===== config.mk =====
export PLATFORM = ihp-sg13g2
export DESIGN_NAME = can_tx_serializer
export DESIGN_NICKNAME = d
export VERILOG_FILES = /design/src/rtl/can_pkg.sv /design/src/rtl/can_crc15.sv /design/src/rtl/can_tx_serializer.sv
export SDC_FILE = /design/constraint.sdc
export NUM_CORES = 1
export LEC_CHECK = 0
export BUFFER_PORTS_ARGS = -buffer_cell sg13g2_buf_2
export CAP_MARGIN = 10
export CELL_PAD_IN_SITES_DETAIL_PLACEMENT = 0
export CELL_PAD_IN_SITES_GLOBAL_PLACEMENT = 1
export CORE_UTILIZATION = 50
export DETAILED_ROUTE_END_ITERATION = 7
export GPL_TIMING_DRIVEN = 0
export MAX_ROUTING_LAYER = Metal4
export PLACE_DENSITY_LB_ADDON = 0.2
export SYNTH_ARGS = -nofsm -noshare
export SYNTH_HDL_FRONTEND = slang
export SYNTH_SLANG_ARGS = --single-unit

===== constraint.sdc =====
create_clock -name clk -period 8.8 [get_ports clk]
set_input_delay 1.32 -clock clk [delete_from_list [all_inputs] [get_ports clk]]
set_output_delay 1.32 -clock clk [all_outputs]
set_load 0.1 [all_outputs]

===== src/rtl/can_pkg.sv =====
// rtl/can_pkg.sv - shared CAN field lengths, CRC polynomial and TX state encoding
package can_pkg;

  localparam logic [14:0] CRC_POLY_15 = 15'h4599;
  localparam int ID_A_LEN    = 11;
  localparam int ID_B_LEN    = 18;
  localparam int DLC_LEN     = 4;
  localparam int CRC_LEN     = 15;
  localparam int DEF_EOF_LEN = 7;
  localparam int DEF_IFS_LEN = 3;

  typedef enum logic [4:0] {
    ST_IDLE, ST_SOF, ST_ID_A, ST_SRR, ST_IDE, ST_ID_B, ST_RTR, ST_R1, ST_R0,
    ST_DLC, ST_DATA, ST_CRC, ST_CRC_DEL, ST_ACK, ST_ACK_DEL, ST_EOF, ST_IFS
  } tx_state_e;

  // Payload length in bits; remote frames carry none and DLC above 8 caps at 8 bytes.
  function automatic logic [6:0] data_bit_count(input logic rtr, input logic [3:0] dlc);
    if (rtr) return 7'd0;
    if (dlc[3]) return 7'd64;
    return {dlc, 3'b000};
  endfunction

endpackage


===== src/rtl/can_crc15.sv =====
// rtl/can_crc15.sv - serial CRC-15 register with clear and enable, shared by TX and RX
module can_crc15
  import can_pkg::*;
#(
  parameter logic [14:0] POLY = CRC_POLY_15
) (
  input  logic        clk,
  input  logic        rst,
  input  logic        clr,
  input  logic        en,
  input  logic        bit_in,
  output logic [14:0] crc
);

  logic [14:0] crc_q;
  logic [14:0] crc_d;
  logic        nxt;

  always_comb begin
    nxt   = bit_in ^ crc_q[14];
    crc_d = crc_q;
    if (clr) begin
      crc_d = '0;
    end else if (en) begin
      crc_d = {crc_q[13:0], 1'b0} ^ (nxt ? POLY : 15'd0);
    end
  end

  always_ff @(posedge clk or posedge rst) begin
    if (rst) crc_q <= '0;
    else     crc_q <= crc_d;
  end

  assign crc = crc_q;

endmodule


===== src/rtl/can_tx_serializer.sv =====
// rtl/can_tx_serializer.sv - CAN 2.0B TX frame serializer, SOF through intermission
// Optional CAN_TX_CRC_INJECT_EN adds crc_corrupt to invert the transmitted CRC LSB.
module can_tx_serializer
  import can_pkg::*;
#(
  parameter int          EOF_LEN  = DEF_EOF_LEN,
  parameter int          IFS_LEN  = DEF_IFS_LEN,
  parameter logic [14:0] CRC_POLY = CRC_POLY_15
) (
  input  logic        clk,
  input  logic        rst,
  input  logic        tx_req,
  input  logic [28:0] tx_id,
  input  logic        tx_ide,
  input  logic        tx_rtr,
  input  logic [3:0]  tx_dlc,
  input  logic [63:0] tx_data,
`ifdef CAN_TX_CRC_INJECT_EN
  input  logic        crc_corrupt,
`endif
  input  logic        tx_abort,
  input  logic        bit_start,
  input  logic        bit_ready,
  output logic        data_out,
  output logic        data_valid,
  output logic        stuff_en,
  output logic        tx_busy,
  output logic        tx_done
);

  tx_state_e   state_q, state_d;
  logic [6:0]  cnt_q, cnt_d;
  logic [28:0] id_q, id_d;
  logic        ide_q, ide_d;
  logic        rtr_q, rtr_d;
  logic [3:0]  dlc_q, dlc_d;
  logic [63:0] data_q, data_d;
  logic        done_q, done_d;

  logic        consume;
  logic        last;
  logic        latch;
  logic        crc_en;
  logic [6:0]  nbits;
  logic [10:0] id_a;
  logic [14:0] crc;
  logic [14:0] crc_tx;

  assign consume = bit_start && bit_ready && (state_q != ST_IDLE);
  assign last    = (cnt_q == 7'd0);
  assign latch   = (state_q == ST_IDLE) && tx_req && !tx_abort;
  assign nbits   = data_bit_count(rtr_q, dlc_q);
  assign id_a    = ide_q ? id_q[28:18] : id_q[10:0];
  assign crc_en  = consume && !tx_abort &&
                   (state_q inside {ST_SOF, ST_ID_A, ST_SRR, ST_IDE, ST_ID_B, ST_RTR,
                                    ST_R1, ST_R0, ST_DLC, ST_DATA});

`ifdef CAN_TX_CRC_INJECT_EN
  logic corrupt_q, corrupt_d;
  assign crc_tx = crc ^ {14'd0, corrupt_q};
`else
  assign crc_tx = crc;
`endif

  // The CRC register freezes after DATA, so it doubles as the shift-out snapshot.
  can_crc15 #(.POLY(CRC_POLY)) u_crc (
    .clk    (clk),
    .rst    (rst),
    .clr    (latch),
    .en     (crc_en),
    .bit_in (data_out),
    .crc    (crc)
  );

  always_ff @(posedge clk or posedge rst) begin
    if (rst) begin
      state_q   <= ST_IDLE;
      cnt_q     <= '0;
      id_q      <= '0;
      ide_q     <= 1'b0;
      rtr_q     <= 1'b0;
      dlc_q     <= '0;
      data_q    <= '0;
      done_q    <= 1'b0;
`ifdef CAN_TX_CRC_INJECT_EN
      corrupt_q <= 1'b0;
`endif
    end else begin
      state_q   <= state_d;
      cnt_q     <= cnt_d;
      id_q      <= id_d;
      ide_q     <= ide_d;
      rtr_q     <= rtr_d;
      dlc_q     <= dlc_d;
      data_q    <= data_d;
      done_q    <= done_d;
`ifdef CAN_TX_CRC_INJECT_EN
      corrupt_q <= corrupt_d;
`endif
    end
  end

  always_comb begin
    state_d   = state_q;
    cnt_d     = cnt_q;
    id_d      = id_q;
    ide_d     = ide_q;
    rtr_d     = rtr_q;
    dlc_d     = dlc_q;
    data_d    = data_q;
    done_d    = 1'b0;
`ifdef CAN_TX_CRC_INJECT_EN
    corrupt_d = corrupt_q;
`endif
    if (tx_abort) begin
      state_d = ST_IDLE;
    end else if (state_q == ST_IDLE) begin
      if (tx_req) begin
        state_d   = ST_SOF;
        cnt_d     = '0;
        id_d      = tx_id;
        ide_d     = tx_ide;
        rtr_d     = tx_rtr;
        dlc_d     = tx_dlc;
        data_d    = tx_data;
`ifdef CAN_TX_CRC_INJECT_EN
        corrupt_d = crc_corrupt;
`endif
      end
    end else if (consume) begin
      cnt_d = cnt_q - 7'd1;
      if (state_q == ST_DATA) data_d = {data_q[62:0], 1'b0};
      if (last) begin
        cnt_d = '0;
        unique case (state_q)
          ST_SOF:     begin state_d = ST_ID_A; cnt_d = 7'(ID_A_LEN - 1); end
          ST_ID_A:    state_d = ide_q ? ST_SRR : ST_RTR;
          ST_SRR:     state_d = ST_IDE;
          ST_IDE:     begin
            state_d = ide_q ? ST_ID_B : ST_R0;
            if (ide_q) cnt_d = 7'(ID_B_LEN - 1);
          end
          ST_ID_B:    state_d = ST_RTR;
          ST_RTR:     state_d = ide_q ? ST_R1 : ST_IDE;
          ST_R1:      state_d = ST_R0;
          ST_R0:      begin state_d = ST_DLC; cnt_d = 7'(DLC_LEN - 1); end
          ST_DLC:     begin
            if (nbits == 7'd0) begin
              state_d = ST_CRC;
              cnt_d   = 7'(CRC_LEN - 1);
            end else begin
              state_d = ST_DATA;
              cnt_d   = nbits - 7'd1;
            end
          end
          ST_DATA:    begin state_d = ST_CRC; cnt_d = 7'(CRC_LEN - 1); end
          ST_CRC:     state_d = ST_CRC_DEL;
          ST_CRC_DEL: state_d = ST_ACK;
          ST_ACK:     state_d = ST_ACK_DEL;
          ST_ACK_DEL: begin state_d = ST_EOF; cnt_d = 7'(EOF_LEN - 1); end
          ST_EOF:     begin state_d = ST_IFS; cnt_d = 7'(IFS_LEN - 1); end
          ST_IFS:     begin state_d = ST_IDLE; done_d = 1'b1; end
          default:    state_d = ST_IDLE;
        endcase
      end
    end
  end

  always_comb begin
    data_out   = 1'b1;
    data_valid = (state_q != ST_IDLE);
    tx_busy    = (state_q != ST_IDLE);
    tx_done    = done_q;
    stuff_en   = (state_q != ST_IDLE) && (state_q <= ST_CRC);
    unique case (state_q)
      ST_SOF:  data_out = 1'b0;
      ST_ID_A: data_out = id_a[cnt_q[3:0]];
      ST_SRR:  data_out = 1'b1;
      ST_IDE:  data_out = ide_q;
      ST_ID_B: data_out = id_q[cnt_q[4:0]];
      ST_RTR:  data_out = rtr_q;
      ST_R1:   data_out = 1'b0;
      ST_R0:   data_out = 1'b0;
      ST_DLC:  data_out = dlc_q[cnt_q[1:0]];
      ST_DATA: data_out = data_q[63];
      ST_CRC:  data_out = crc_tx[cnt_q[3:0]];
      default: data_out = 1'b1;
    endcase
  end

endmodule


===== ihp-sg13g2_excerpts/config.mk =====
# From ihp-sg13g2/config.mk (excerpt)
# The design's config.mk overrides what is set with ?=.
export DONT_USE_CELLS += \
sg13g2_lgcp_1 \
sg13g2_sighold \
sg13g2_slgcp_1 \
sg13g2_dfrbp_2
export IO_PLACER_V ?= Metal2
export IO_PLACER_H ?= Metal3
export MIN_ROUTING_LAYER    ?= Metal2
export MAX_ROUTING_LAYER    ?= Metal5

===== ihp-sg13g2_excerpts/tech.lef =====
# From ihp-sg13g2/lef/sg13g2_tech.lef (excerpt)
LAYER Metal1
  TYPE ROUTING ;
  DIRECTION HORIZONTAL ;
  PITCH 0.42 ;
  WIDTH 0.16 ;
END Metal1
LAYER Metal2
  TYPE ROUTING ;
  DIRECTION VERTICAL ;
  PITCH 0.48 ;
  WIDTH 0.20 ;
END Metal2
LAYER Metal3
  TYPE ROUTING ;
  DIRECTION HORIZONTAL ;
  PITCH 0.42 ;
  WIDTH 0.20 ;
END Metal3
LAYER Metal4
  TYPE ROUTING ;
  DIRECTION VERTICAL ;
  PITCH 0.48 ;
  WIDTH 0.20 ;
END Metal4
LAYER Metal5
  TYPE ROUTING ;
  DIRECTION HORIZONTAL ;
  PITCH 0.42 ;
  WIDTH 0.20 ;
END Metal5
# From ihp-sg13g2/lef/sg13g2_stdcell.lef (excerpt)
SITE CoreSite
  CLASS CORE ;
  SIZE 0.48 BY 3.78 ;
END CoreSite

===== ihp-sg13g2_excerpts/setRC.tcl =====
# From ihp-sg13g2/setRC.tcl (excerpt)
# Resistance in kohm and capacitance in pF, per um of wire. Final timing uses extracted values instead.
set_layer_rc -layer Metal2 -resistance 2.53519E-03 -capacitance 1.69121E-04
set_layer_rc -layer Metal3 -resistance 1.54329E-03 -capacitance 1.82832E-04
set_layer_rc -layer Metal4 -resistance 6.31424E-04 -capacitance 1.66454E-04
set_layer_rc -layer Metal5 -resistance 6.84051E-04 -capacitance 8.57431E-05
set_wire_rc -signal -resistance 2.07259E-03 -capacitance 1.73072E-04
set_wire_rc -clock -resistance 2.48603E-03 -capacitance 1.44812E-04

===== ihp-sg13g2_excerpts/cells.lib =====
/* An excerpt, not the whole library; the values are those that the flow read. It holds, for a
   selection of cell families, the type with the most total area after synthesis of the first run.
   Some cells of the worst setup path after layout of the first run are included. Delay tables are
   given for some arcs of that path, cut to the rows and columns near its slews and loads. Of an
   arc's conditions, only those that set its delay on the path are kept. The other tables are
   samples, cut to their first index points. Everything else is left out. */
/* ihp-sg13g2/lib/sg13g2_stdcell_typ_1p20V_25C.lib */
library (sg13g2_stdcell_typ_1p20V_25C) {
  delay_model : table_lookup;
  capacitive_load_unit (1,pf);
  leakage_power_unit : "1pW";
  time_unit : "1ns";
  voltage_unit : "1V";
  nom_temperature : 25;
  nom_voltage : 1.2;
  operating_conditions (sg13g2_stdcell_typ_1p20V_25C) {
    process : 1;
    temperature : 25;
    voltage : 1.2;
  }
  power_lut_template (POWER_7x7ds1) {
    variable_1 : input_transition_time;
    variable_2 : total_output_net_capacitance;
  }
  lu_table_template (TIMING_DELAY_7x7ds1) {
    variable_1 : input_net_transition;
    variable_2 : total_output_net_capacitance;
  }
  power_lut_template (passive_POWER_7x1ds1) {
    variable_1 : input_transition_time;
  }
  cell (sg13g2_buf_8) {
    area : 23.5872;
    pin (X) {
      direction : "output";
      function : "A";
      timing () {
        related_pin : "A";
        timing_sense : positive_unate;
        timing_type : combinational;
        cell_fall (TIMING_DELAY_7x7ds1) {
          index_1 ("0.0186, 0.0966");
          index_2 ("0.001, 0.1872");
          values ( \
            "0.0630408, 0.128584", \
            "0.100198, 0.166951" \
          );
        }
      }
    }
    pin (A) {
      direction : "input";
      capacitance : 0.00856578;
    }
  }
  cell (sg13g2_dfrbpq_1) {
    area : 48.9888;
    cell_leakage_power : 510.516;
    pin (Q) {
      direction : "output";
      function : "IQ";
      timing () {
        related_pin : "CLK";
        timing_sense : non_unate;
        timing_type : rising_edge;
        cell_rise (TIMING_DELAY_7x7ds1) {
          index_1 ("0.0186, 0.0966");
          index_2 ("0.001, 0.0234");
          values ( \
            "0.156312, 0.221556", \
            "0.193883, 0.259702" \
          );
        }
      }
    }
    pin (CLK) {
      direction : "input";
      capacitance : 0.00276968;
      internal_power () {
        rise_power (passive_POWER_7x1ds1) {
          index_1 ("0.0186, 0.0966, 0.174");
          values ( \
            "0.0110468, 0.0106605, 0.0106869" \
          );
        }
      }
    }
    pin (D) {
      direction : "input";
      capacitance : 0.00141962;
    }
    pin (RESET_B) {
      direction : "input";
      capacitance : 0.00508666;
    }
    ff (IQ,IQN) {
      clear : "RESET_B'";
      clocked_on : "CLK";
      next_state : "D";
    }
  }
  cell (sg13g2_mux2_1) {
    area : 18.144;
    cell_leakage_power : 246.339;
    pin (X) {
      direction : "output";
      function : "(!S*A0)+(S*A1)";
      internal_power () {
        related_pin : "S";
        rise_power (POWER_7x7ds1) {
          index_1 ("0.0186, 0.0966");
          index_2 ("0.001, 0.0234");
          values ( \
            "0.00907677, 0.00945737", \
            "0.00898543, 0.00934673" \
          );
        }
      }
    }
    pin (A0) {
      direction : "input";
      capacitance : 0.00278055;
    }
    pin (A1) {
      direction : "input";
      capacitance : 0.00288461;
    }
    pin (S) {
      direction : "input";
      capacitance : 0.00505031;
    }
  }
  cell (sg13g2_mux4_1) {
    area : 38.1024;
    pin (X) {
      direction : "output";
      function : "(A0*(!S0*!S1))+(A1*(S0*!S1))+(A2*(!S0*S1))+(A3*(S0*S1))";
      timing () {
        related_pin : "S1";
        timing_sense : negative_unate;
        timing_type : combinational;
        when : "(A1 * !A3 * S0)";
        cell_fall (TIMING_DELAY_7x7ds1) {
          index_1 ("0.174, 0.3294");
          index_2 ("0.001, 0.0234");
          values ( \
            "0.163688, 0.241839", \
            "0.193455, 0.271671" \
          );
        }
      }
    }
    pin (A0) {
      direction : "input";
      capacitance : 0.0027824;
    }
    pin (A1) {
      direction : "input";
      capacitance : 0.00275974;
    }
    pin (A2) {
      direction : "input";
      capacitance : 0.00278105;
    }
    pin (A3) {
      direction : "input";
      capacitance : 0.00284281;
    }
    pin (S0) {
      direction : "input";
      capacitance : 0.00824878;
    }
    pin (S1) {
      direction : "input";
      capacitance : 0.00501805;
    }
  }
  cell (sg13g2_nand3_1) {
    area : 9.072;
    cell_leakage_power : 87.1848;
    pin (Y) {
      direction : "output";
      function : "!(A*B*C)";
    }
    pin (A) {
      direction : "input";
      capacitance : 0.00287977;
    }
    pin (B) {
      direction : "input";
      capacitance : 0.00300949;
    }
    pin (C) {
      direction : "input";
      capacitance : 0.00297917;
    }
  }
  cell (sg13g2_nor4_1) {
    area : 10.8864;
    pin (Y) {
      direction : "output";
      function : "!(A+B+C+D)";
      timing () {
        related_pin : "B";
        timing_sense : negative_unate;
        timing_type : combinational;
        cell_rise (TIMING_DELAY_7x7ds1) {
          index_1 ("0.0186, 0.0966");
          index_2 ("0.001, 0.0234, 0.039");
          values ( \
            "0.110973, 0.377816, 0.561058", \
            "0.136035, 0.404107, 0.587948" \
          );
        }
      }
    }
    pin (A) {
      direction : "input";
      capacitance : 0.00298675;
    }
    pin (B) {
      direction : "input";
      capacitance : 0.003003;
    }
    pin (C) {
      direction : "input";
      capacitance : 0.00297233;
    }
    pin (D) {
      direction : "input";
      capacitance : 0.00283259;
    }
  }
}

Cells and area after synthesis of the first run, for the excerpt's cell types.
Instances and area: dfrbpq_1 (number 127, area 6221.6 um2); mux2_1 (number 174, area 3157.1 um2); mux4_1 (number 8, area 304.8 um2); nand3_1 (number 31, area 281.2 um2); buf_8 (number 10, area 235.9 um2); nor4_1 (number 2, area 21.8 um2); other types (30) (number 262, area 2657.8 um2); all cells (number 614, area 12880.2 um2).

Cell delays on the worst setup path of the routed design of the first run. Loads are pin plus wire capacitance. Wire resistance can move a delay away from a plain table lookup.

Kind: register to output. Clock arrival at the launching flip-flop: 0.3613 ns.

Arcs: dfrbpq_1 (arc CLK -> Q, transitions rise -> rise, input wire delay 0.0000 ns, input slew 0.0244 ns, fanout 1, load capacitance 0.0095 pF, arc delay 0.1840 ns, arrival at the output 0.5452 ns); buf_8 (arc A -> X, transitions rise -> rise, input wire delay 0.0000 ns, input slew 0.0483 ns, fanout 2, load capacitance 0.0152 pF, arc delay 0.0758 ns, arrival at the output 0.6211 ns); buf_1 (arc A -> X, transitions rise -> rise, input wire delay 0.0002 ns, input slew 0.0224 ns, fanout 8, load capacitance 0.0736 pF, arc delay 0.2561 ns, arrival at the output 0.8774 ns); buf_4 (arc A -> X, transitions rise -> rise, input wire delay 0.0010 ns, input slew 0.3030 ns, fanout 3, load capacitance 0.0193 pF, arc delay 0.1950 ns, arrival at the output 1.0734 ns); buf_1 (arc A -> X, transitions rise -> rise, input wire delay 0.0001 ns, input slew 0.0481 ns, fanout 8, load capacitance 0.0512 pF, arc delay 0.2048 ns, arrival at the output 1.2782 ns); mux4_1 (arc S1 -> X, transitions rise -> fall, input wire delay 0.0017 ns, input slew 0.2129 ns, fanout 1, load capacitance 0.0042 pF, arc delay 0.1823 ns, arrival at the output 1.4623 ns); nor2b_1 (arc B_N -> Y, transitions fall -> fall, input wire delay 0.0000 ns, input slew 0.0424 ns, fanout 1, load capacitance 0.0061 pF, arc delay 0.0816 ns, arrival at the output 1.5439 ns); nor4_1 (arc B -> Y, transitions fall -> rise, input wire delay 0.0001 ns, input slew 0.0363 ns, fanout 1, load capacitance 0.0099 pF, arc delay 0.2232 ns, arrival at the output 1.7671 ns); nand4_1 (arc B -> Y, transitions rise -> fall, input wire delay 0.0002 ns, input slew 0.2194 ns, fanout 3, load capacitance 0.0110 pF, arc delay 0.2144 ns, arrival at the output 1.9817 ns); or2_1 (arc A -> X, transitions fall -> fall, input wire delay 0.0001 ns, input slew 0.1690 ns, fanout 1, load capacitance 0.0042 pF, arc delay 0.1507 ns, arrival at the output 2.1325 ns); buf_4 (arc A -> X, transitions fall -> fall, input wire delay 0.0000 ns, input slew 0.0332 ns, fanout 8, load capacitance 0.0440 pF, arc delay 0.0988 ns, arrival at the output 2.2314 ns); buf_8 (arc A -> X, transitions fall -> fall, input wire delay 0.0010 ns, input slew 0.0473 ns, fanout 3, load capacitance 0.0110 pF, arc delay 0.0802 ns, arrival at the output 2.3126 ns); buf_2 (arc A -> X, transitions fall -> fall, input wire delay 0.0001 ns, input slew 0.0207 ns, fanout 1, load capacitance 0.1034 pF, arc delay 0.1856 ns, arrival at the output 2.4983 ns).

Arrival: 2.5001 ns. Data required time: 7.4800 ns. Setup slack: 4.9799 ns.

==> impl_metrics.csv, run 1 <==
group,metric,value,unit
run_status,status,"complete, but fails checks",
run_status,violations,"fanout limit",
global_routing,antenna_found_initial,0,
setup_path,cp_cell_sequence,"buf_8, buf_1, buf_4, buf_1, mux4_1, nor2b_1, nor4_1, nand4_1, or2_1, buf_4, buf_8, buf_2",
global_routing,use_metal2,0.215,
timing,min_period,3.82,ns
timing,final.setup.worst_slack,4.98,ns
timing,hold_violations,0,
power,powerDensity,194,nW/um2
layout,instances_no_fill,834,
logic_synthesis,synth_top_cell_area_share,0.483,
setup_path,r2r_start,"state_q[0]",
drt,detail_route.wl_per_cell,30.1,um
clock_tree,cts.sinks,127,
setup_path,worstPathArrival,2.50,ns
logic_synthesis,ys_seq_elements,127,
floorplanning,die-area,38200,um2
layout,syn_to_final_growth,22.8,%
logic_synthesis,synth_top_cells_by_area,"dfrbpq_1 (48%), mux2_1 (25%), mux4_1 (2.4%)",
drt,wl,25100,um
clock_tree,cts_buffer_depth,3,
timing,finalSetupViolCount,0,
global_routing,grt_pass1_wl,39300,um
logic_synthesis,synth_compound_area_frac,0.0563,
logic_synthesis,synth_xor_xnor_area_share,0.00451,
timing,finClkSkew,0.0125,ns
clock_tree,postCtsSetupBuffers,0,
setup_path,cp-start-kind,"flop",
logic_synthesis,yosys_warnings,1,
global_routing,gr-usage-metal4,0.00196,
logic_synthesis,yosys.area_share.simple,0.115,
timing,rsz0062_at_grt,"no",
floorplanning,nWellTaps,0,
timing,tns,0,ns
floorplanning,num_io_pins,110,
setup_path,slowest_delay,0.26,ns
logic_synthesis,synth_comb_area_leader,"multiplexers",
drt,first_pass_iters,4,
place,place.gp.congestion,0.676,
drt,routed_via_density,6.27,
hold_path,hold_class,"reg -> reg",
clock_tree,clock_latency,0.37,ns
logic_synthesis,syn_inst,614,
logic_synthesis,syn-mean-instance-area,21.0,um2
layout,nNetsFinal,940,
timing,tightest_slew,0.577,ns
floorplanning,start_util,0.508,
clock_tree,cts_resized,0,
setup_path,crit_fanout,8,
power,ir_drop,1.62,mV
floorplanning,core_area,25400,um2
floorplanning,dieWidth,196,um
floorplanning,die_h,196,um
clock_tree,root_buffer,"buf_8",
clock_tree,cts.clk_slew.worst_paths,0.03,ns
drt,drc,0,
logic_synthesis,synth_mux_area_frac,0.269,
global_routing,busiest_layer,"Metal2",
global_routing,grt_overflow_total,0,
logic_synthesis,syn-num-nets,719,
layout,postLayoutCoreUtil,0.623,
logic_synthesis,syn_area,12900,um2
clock_tree,holdBufCountCts,0,
drt,final_antenna_net_count,0,
global_routing,grt_max_degree,17,
logic_synthesis,synthFlopType,"dfrbpq_1",
setup_path,cp.required,7.48,ns
logic_synthesis,synth_top_area_cell,"dfrbpq_1",
setup_path,critPathCaptureType,"output port",
setup_path,r2r_slack,5.93,ns
logic_synthesis,seq_area_frac_synth,0.483,
logic_synthesis,synth.most_common_cell,"mux2_1",
drt,drtIter0Drc,245,
timing,drv_fanout,1,
place,pre_cts_ws,5.29,ns
timing,max_freq,262,MHz
timing,maxSlewHeadroom,0.770,
floorplanning,rows,42,
global_routing,grt_usage,0.123,
timing,slew_violations,0,
place,dpl.cell_count,784,
global_routing,grt_pass1_vias,5752,
logic_synthesis,synth_cell_types,36,
setup_path,r2r-end,"data_q[22]",
setup_path,cpMaxStageDelayCell,"buf_1",
clock_tree,cts_tree,"done",
logic_synthesis,synth_common_cells,"mux2_1 (174), dfrbpq_1 (127), nand3_1 (31), o21ai_1 (30), nor2_1 (25)",
global_routing,globalRoutemetal3Util,0.145,
drt,num_vias,5230,
layout,insertedDiodeCount,0,
clock_tree,cts_buffers,49,
setup_path,cp-endpoint,"data_out",
place,place_hpwl,19300,um
setup_path,startpoint,"cnt_q[1]",
clock_tree,htreeDepth,5,
power,leakagePower,727,nW
run,cap_violations,0,
timing,fin_crit_sh,0.434,
setup_path,crit_type,"reg -> out",
place,port_buffers,109,
setup_path,r2r_cells,16,
layout,drive_gt1_frac,0.237,
area by class of cell:
| type | count | area (um2) |
|---|---|---|
| timing repair buffer | 170 | 1430 |
| sequential | 127 | 6220 |
| clock inverter | 1 | 5.44 |
| multi-input combinational | 414 | 5720 |
| fill | 1257 | 9550 |
| inverter | 20 | 111 |
| clock buffer | 49 | 1500 |
| buffer | 53 | 827 |
kinds of logic after synthesis:
group,count (synthesis)
multiplexers,182
AND/OR/NAND/NOR,157
flip-flops,127
buffers and inverters,73
AO/OA/AOI/OAI,71
XOR/XNOR,4
how the worst min path moves through the flow:
stage	from	end	slack, ns	cells past startpoint
floorplan	u_crc.crc[12]	u_crc.crc[12]	0.27	2
global placement	u_crc.crc[12]	u_crc.crc[12]	0.28	2
detailed placement	u_crc.crc[12]	u_crc.crc[12]	0.30	2
CTS	u_crc.crc[12]	u_crc.crc[12]	0.30	2
global route	u_crc.crc[12]	u_crc.crc[12]	0.32	2
finish	u_crc.crc[12]	u_crc.crc[12]	0.30	2
registers in the layout (all words and copies together), names as in the netlist:
signal,count
data_q,64
id_q,29
u_crc.crc,15
cnt_q,7
state_q,5
dlc_q,4
ide_q,1
rtr_q,1
tx_done,1
worst max-delay path: cells and delay by family (launching register included):
kind | cells | cell delay (ns)
buffers and inverters | 7 | 1.11
multiplexers | 1 | 0.18
AND/OR/NAND/NOR | 4 | 0.66
flip-flops | 1 | 0.18
placed cells by master (no fill, tap or decap), types with 7 or more instances in the layout:
cell	synthesis	routed
nand4_1	16	16
nand3_1	31	31
nand2_1	22	22
a22oi_1	7	7
nor2_1	25	25
buf_8	10	43
buf_16	6	22
o21ai_1	30	30
and2_1	8	8
nor3_1	13	13
buf_2	12	121
dfrbpq_1	127	127
inv_1	19	20
nor2b_1	11	11
mux2_1	174	174
a21o_1	10	10
buf_1	21	82
a21oi_1	18	18
mux4_1	8	8
power by group:
| group | switching (W) | total, W | internal [W] |
|---|---|---|---|
| clock network | 0.000218 | 0.000757 | 0.000538 |
| registers | 0.0000946 | 0.00123 | 0.00114 |
| logic | 0.000473 | 0.00108 | 0.000608 |
per-stage QoR:
stage / total power [W] / area, um2 / hold WS, ns
floorplan: 0.00208 / 12900 / 0.267
global placement: 0.00226 / 13900 / 0.281
detailed placement: 0.00232 / 14300 / 0.296
CTS: 0.00308 / 15800 / 0.304
global route: 0.00321 / 15800 / 0.316
finish: 0.00307 / 15800 / 0.299
metal layers:
layer,share of wire,up-vias,wire length (um)
Metal5,0,-,0
Metal4,0.024,0,597
Metal3,0.46,96,11500
Metal2,0.52,2371,13000
Metal1,-,2763,-
No activity file was read; power rests on OpenSTA's default activity.
==> run 2, diff against run 1 <==
--- a/config.mk
+++ b/config.mk
@@ -5,11 +5,12 @@
 export SDC_FILE = /design/constraint.sdc
 export NUM_CORES = 1
 export LEC_CHECK = 0
+export ABC_AREA = 1
 export BUFFER_PORTS_ARGS = -buffer_cell sg13g2_buf_2
 export CAP_MARGIN = 10
 export CELL_PAD_IN_SITES_DETAIL_PLACEMENT = 0
 export CELL_PAD_IN_SITES_GLOBAL_PLACEMENT = 1
-export CORE_UTILIZATION = 50
+export CORE_UTILIZATION = 41
 export DETAILED_ROUTE_END_ITERATION = 7
 export GPL_TIMING_DRIVEN = 0
 export MAX_ROUTING_LAYER = Metal4
==> constraint.sdc (replaced) <==
create_clock -name clk -period 3.43 [get_ports clk]
set_input_delay 0.5145 -clock clk [delete_from_list [all_inputs] [get_ports clk]]
set_output_delay 0.5145 -clock clk [all_outputs]
set_load 0.1 [all_outputs]
==> impl_metrics.csv, run 2 <==
group,metric,value,unit
layout,layout_commonest_cell,"o21ai_1",
logic_synthesis,synthFlopType,"dfrbpq_1",
setup_path,critPathCaptureType,"output port",
clock_tree,cts_buffers,49,
place,place.gp.congestion,0.655,
drt,first_pass_iters,4,
setup_path,crit_fanout,8,
layout,insertedDiodeCount,0,
power,ir_drop,6.22,mV
global_routing,grt_max_degree,17,
setup_path,cp.required,2.92,ns
global_routing,grt_pass1_wl,42400,um
drt,routed_via_density,5.91,
global_routing,antenna_found_initial,0,
timing,fin_crit_sh,0.771,
clock_tree,cts.sinks,127,
global_routing,grt_overflow_total,0,
timing,tightest_slew,0.301,ns
timing,maxSlewHeadroom,0.880,
place,pre_cts_ws,0.974,ns
clock_tree,clock_latency,0.37,ns
floorplanning,rows,45,
clock_tree,htreeDepth,5,
setup_path,cp-start-kind,"flop",
logic_synthesis,synth_top_cell_area_share,0.507,
timing,max_freq,378,MHz
setup_path,crit_type,"reg -> out",
global_routing,grt_usage,0.118,
clock_tree,holdBufCountCts,0,
timing,slew_violations,0,
clock_tree,root_buffer,"buf_8",
clock_tree,postCtsSetupBuffers,0,
clock_tree,cts.clk_slew.worst_paths,0.02,ns
layout,multi_input_comb_area,5200,um2
layout,largest_reg_flops,64,
clock_tree,cts_buffer_depth,3,
floorplanning,die-area,43300,um2
drt,detail_route.wl_per_cell,26.4,um
run_status,violations,"fanout limit",
floorplanning,core_area,29400,um2
floorplanning,die_h,208,um
logic_synthesis,syn_area,12300,um2
layout,mostFrequentLayoutCells,"o21ai_1 (152), nand2_1 (147), dfrbpq_1 (127), buf_2 (125), buf_1 (87)",
logic_synthesis,yosys_warnings,1,
drt,drtIter0Drc,206,
logic_synthesis,ys_seq_elements,127,
place,port_buffers,109,
logic_synthesis,synth_top_area_cell,"dfrbpq_1",
hold_path,hold_class,"reg -> reg",
logic_synthesis,synth_common_cells,"o21ai_1 (152), nand2_1 (147), dfrbpq_1 (127), nand2b_1 (61), nand3_1 (54)",
layout,postLayoutCoreUtil,0.519,
floorplanning,start_util,0.418,
setup_path,startpoint,"cnt_q[0]",
layout,fill_cells,1720,
drt,num_vias,6071,
timing,min_period,2.64,ns
place,dpl.cell_count,977,
logic_synthesis,syn-mean-instance-area,15.3,um2
timing,finClkSkew,0.00487,ns
setup_path,r2r-end,"data_q[1]",
logic_synthesis,synth_cell_types,28,
logic_synthesis,synth.most_common_cell,"o21ai_1",
layout,syn_to_final_growth,24.3,%
timing,final.setup.worst_slack,0.787,ns
setup_path,r2r_slack,1.00,ns
logic_synthesis,synth_top_cells_by_area,"dfrbpq_1 (51%), o21ai_1 (11%), nand2_1 (8.7%)",
setup_path,cp_cell_sequence,"buf_8, nor2_1, buf_4, buf_1, buf_2, buf_1, a22oi_1, nand3_1, nand3_1, nand3_1, nand2_1, nand2_2, buf_2",
logic_synthesis,seq_area_frac_synth,0.507,
power,leakagePower,978,nW
layout,largest-register,"data_q",
power,powerDensity,498,nW/um2
floorplanning,dieWidth,208,um
hold_path,holdPathStages,2,
setup_path,worstPathArrival,2.13,ns
setup_path,r2r_cells,16,
timing,rsz0062_at_grt,"no",
drt,final_antenna_net_count,0,
setup_path,cp_common_cell,"nand3_1",
timing,finalSetupViolCount,0,
layout,seq_area,6220,um2
logic_synthesis,syn-num-nets,906,
global_routing,grt_pass1_vias,6678,
layout,drive_gt1_frac,0.198,
drt,wl,27100,um
timing,drv_fanout,1,
run,cap_violations,0,
timing,holdWs,0.286,ns
setup_path,cp-endpoint,"data_out",
clock_tree,cts_tree,"done",
drt,drc,0,
setup_path,r2r_start,"state_q[3]",
floorplanning,nWellTaps,0,
run_status,status,"complete, but fails checks",
place,place_hpwl,20800,um
timing,hold_violations,0,
floorplanning,num_io_pins,110,
logic_synthesis,syn_inst,801,
setup_path,slowest_delay,0.23,ns
setup_path,cpMaxStageDelayCell,"buf_2",
clock_tree,cts_resized,0,
layout,instances_no_fill,1027,
layout,nNetsFinal,1133,
==> run 2: metal layers <==
metal   global-route usage  up-vias  share of wire  routed length (um)
Metal1                   -     3234              -                   -
Metal2               0.187     2798           0.49               13300
Metal3               0.156       39           0.50               13600
Metal4                   0        0         0.0066                 179
Metal5                   -        -              0                   0
==> run 2: worst max-delay path, delay by kind of cell, from the launching register on <==
family | cells | cell delay (ns)
buffers and inverters | 6 | 0.93
flip-flops | 1 | 0.18
AND/OR/NAND/NOR | 6 | 0.53
AO/OA/AOI/OAI | 1 | 0.11
==> run 2: where the power goes <==
part	internal, W	switching [W]	total, W
Clock	0.00138	0.000550	0.00193
Combinational	0.000955	0.00159	0.00255
Sequential	0.00287	0.000246	0.00312
Total	0.00521	0.00239	0.00760
==> run 2: how the worst min path moves through the flow <==
stage / start / to / slack, ns
2_1_floorplan: data_q[59] / data_q[59] / 0.27
5_1_grt: tx_data[0] / data_q[0] / 0.30
4_1_cts: data_q[59] / data_q[59] / 0.29
6_report: data_q[18] / data_q[18] / 0.29
3_5_place_dp: data_q[59] / data_q[59] / 0.28
3_3_place_gp: data_q[62] / data_q[62] / 0.28
==> run 2: final cells by class <==
class,instances,share of cell area
multi-input cells,568,0.341
plain buffers,48,0.0352
inverters,58,0.0213
repair buffers,176,0.0966
flip-flops and latches,127,0.407
clock inverters,1,0.000357
clock buffers,49,0.0985
==> run 2: cells by family after synthesis <==
group | count (synthesis) | share of synthesized area
muxes | 29 | 0.0428
and+or+nand+nor | 332 | 0.223
AOI/OAI and AO/OA | 205 | 0.155
DFF | 127 | 0.507
buffers and inverters | 106 | 0.0702
xor gates and xnor gates | 2 | 0.00236
==> run 2: through the flow <==
step           instance area, um2  total power, W  setup TNS [ns]
2_1_floorplan               12300         0.00491               0
3_3_place_gp                13300         0.00554          -58.74
3_5_place_dp                13800         0.00567               0
4_1_cts                     15300         0.00762               0
5_1_grt                     15300         0.00804               0
6_report                    15300         0.00760               0
==> run 3, diff against run 2 <==
--- a/config.mk
+++ b/config.mk
@@ -10,7 +10,7 @@
 export CAP_MARGIN = 10
 export CELL_PAD_IN_SITES_DETAIL_PLACEMENT = 0
 export CELL_PAD_IN_SITES_GLOBAL_PLACEMENT = 1
-export CORE_UTILIZATION = 41
+export CORE_UTILIZATION = 45
 export DETAILED_ROUTE_END_ITERATION = 7
 export GPL_TIMING_DRIVEN = 0
 export MAX_ROUTING_LAYER = Metal4
==> constraint.sdc (replaced) <==
create_clock -name clk -period 2.61 [get_ports clk]
set_input_delay 0.3915 -clock clk [delete_from_list [all_inputs] [get_ports clk]]
set_output_delay 0.3915 -clock clk [all_outputs]
set_load 0.1 [all_outputs]
==> impl_metrics.csv, run 3 (synthesized netlist as in run 2, its figures left out) <==
group,metric,value,unit
power,powerDensity,655,nW/um2
power,finalPower,0.0100,W
drt,num_vias,6184,
floorplanning,dieWidth,200,um
timing,hold_violations,0,
floorplanning,nWellTaps,0,
layout,largest-register,"data_q",
place,port_buffers,109,
global_routing,grt_max_degree,17,
setup_path,crit_fanout,8,
clock_tree,cts.clk_slew.worst_paths,0.02,ns
layout,mostFrequentLayoutCells,"o21ai_1 (152), nand2_1 (147), buf_2 (127), dfrbpq_1 (127), buf_1 (80)",
power,ir_drop,13.8,mV
layout,drive_gt1_frac,0.203,
drt,wl,27100,um
setup_path,critPathCaptureType,"output port",
floorplanning,die_h,200,um
drt,final_antenna_net_count,0,
clock_tree,root_buffer,"buf_8",
place,place.gp.congestion,0.692,
clock_tree,postCtsSetupBuffers,0,
setup_path,cp-start-kind,"flop",
global_routing,grt_overflow_total,0,
timing,min_period,2.39,ns
timing,tightest_slew,0.286,ns
drt,first_pass_iters,4,
clock_tree,clock_latency,0.37,ns
timing,tns,0,ns
power,leakagePower,820,nW
floorplanning,die-area,40100,um2
timing,slew_violations,0,
clock_tree,cts.sinks,127,
global_routing,grt_pass1_vias,6577,
timing,finClkSkew,0.00529,ns
clock_tree,cts_buffers,49,
place,place_hpwl,21300,um
floorplanning,rows,43,
setup_path,cp.required,2.22,ns
drt,drc,0,
timing,rsz0062_at_grt,"no",
run_status,status,"complete, but fails checks",
layout,insertedDiodeCount,0,
layout,nNetsFinal,1129,
timing,finalSetupViolCount,0,
drt,drtIter0Drc,339,
layout,postLayoutCoreUtil,0.570,
run_status,violations,"fanout limit",
timing,max_freq,418,MHz
layout,layout_commonest_cell,"o21ai_1",
run,cap_violations,0,
drt,routed_via_density,6.04,
place,dpl.cell_count,973,
clock_tree,cts_tree,"done",
place,pre_cts_ws,0.176,ns
global_routing,grt_usage,0.127,
floorplanning,num_io_pins,110,
timing,final.setup.worst_slack,0.216,ns
clock_tree,htreeDepth,5,
clock_tree,holdBufCountCts,0,
floorplanning,start_util,0.459,
timing,maxSlewHeadroom,0.886,
layout,instances_no_fill,1023,
timing,drv_fanout,1,
global_routing,grt_pass1_wl,42500,um
layout,syn_to_final_growth,24.2,%
timing,fin_crit_sh,0.917,
layout,largest_reg_flops,64,
floorplanning,core_area,26800,um2
drt,detail_route.wl_per_cell,26.5,um
setup_path,worstPathArrival,2.00,ns
hold_path,hold_class,"in -> reg",
setup_path,crit_type,"reg -> out",
clock_tree,cts_buffer_depth,3,
global_routing,antenna_found_initial,0,
run 3: cell types whose count changed in the layout (fill, tap and decap cells not counted), sizes merged:
cell and delta:
buf -4
run 3: power by group:
| group | total (W) | internal (W) | switching, W |
|---|---|---|---|
| clock | 0.00253 | 0.00181 | 0.000718 |
| combinational | 0.00337 | 0.00127 | 0.00210 |
| sequential | 0.00410 | 0.00378 | 0.000324 |
| total | 0.0100 | 0.00686 | 0.00314 |
run 3: final cells by class:
type                            instances  area, um2
Fill cell                            1492      11500
Clock buffer                           49       1500
Sequential cell                       127       6220
Timing Repair Buffer                  172       1460
Clock inverter                          1       5.44
Buffer                                 48        537
Multi-Input combinational cell        568       5200
Inverter                               58        327
run 3: worst paths after layout:
path / from / endpoint / slack [ns] / cells past startpoint
min in group asynchronous: rst / data_q[12] / 0.47 / 3
max in group asynchronous: rst / data_q[7] / 1.37 / 6
hold / removal: tx_id[4] / id_q[4] / 0.21 / 3
hold reg to reg: data_q[59] / data_q[59] / 0.29 / 2
setup / recovery: cnt_q[0] / data_out / 0.22 / 13
setup reg to reg: state_q[3] / data_q[12] / 0.35 / 16
run 3: critical path, stage by stage (launching register included):
cell	delay (ns)
dfrbpq_1	0.18
buf_8	0.08
nor2_1	0.04
buf_4	0.07
buf_2	0.13
buf_2	0.11
buf_2	0.13
a22oi_1	0.10
a21oi_1	0.10
nor3_1	0.16
nand2_1	0.08
nor2_1	0.15
nand2_2	0.12
buf_4	0.17
run 3: timing repair:
item | in CTS | in global routing
gates resized for setup | 0 | 5
endpoints found under the hold margin | 0 | 0
setup endpoints to repair | 0 | 25
run 3: per-layer routing:
| metal | track usage | wire, um | up-vias |
|---|---|---|---|
| Metal5 | - | 0 | - |
| Metal4 | 0 | 479 | 0 |
| Metal3 | 0.164 | 13200 | 123 |
| Metal2 | 0.208 | 13500 | 2833 |
| Metal1 | - | - | 3228 |
run 3: through the flow:
| stage | cell area (um2) | hold WS (ns) |
|---|---|---|
| after detailed placement | 13700 | 0.281 |
| after CTS | 15200 | 0.188 |
| final | 15300 | 0.205 |
| after global placement | 13300 | 0.277 |
| after global routing | 15300 | 0.180 |
| after floorplan | 12300 | 0.267 |
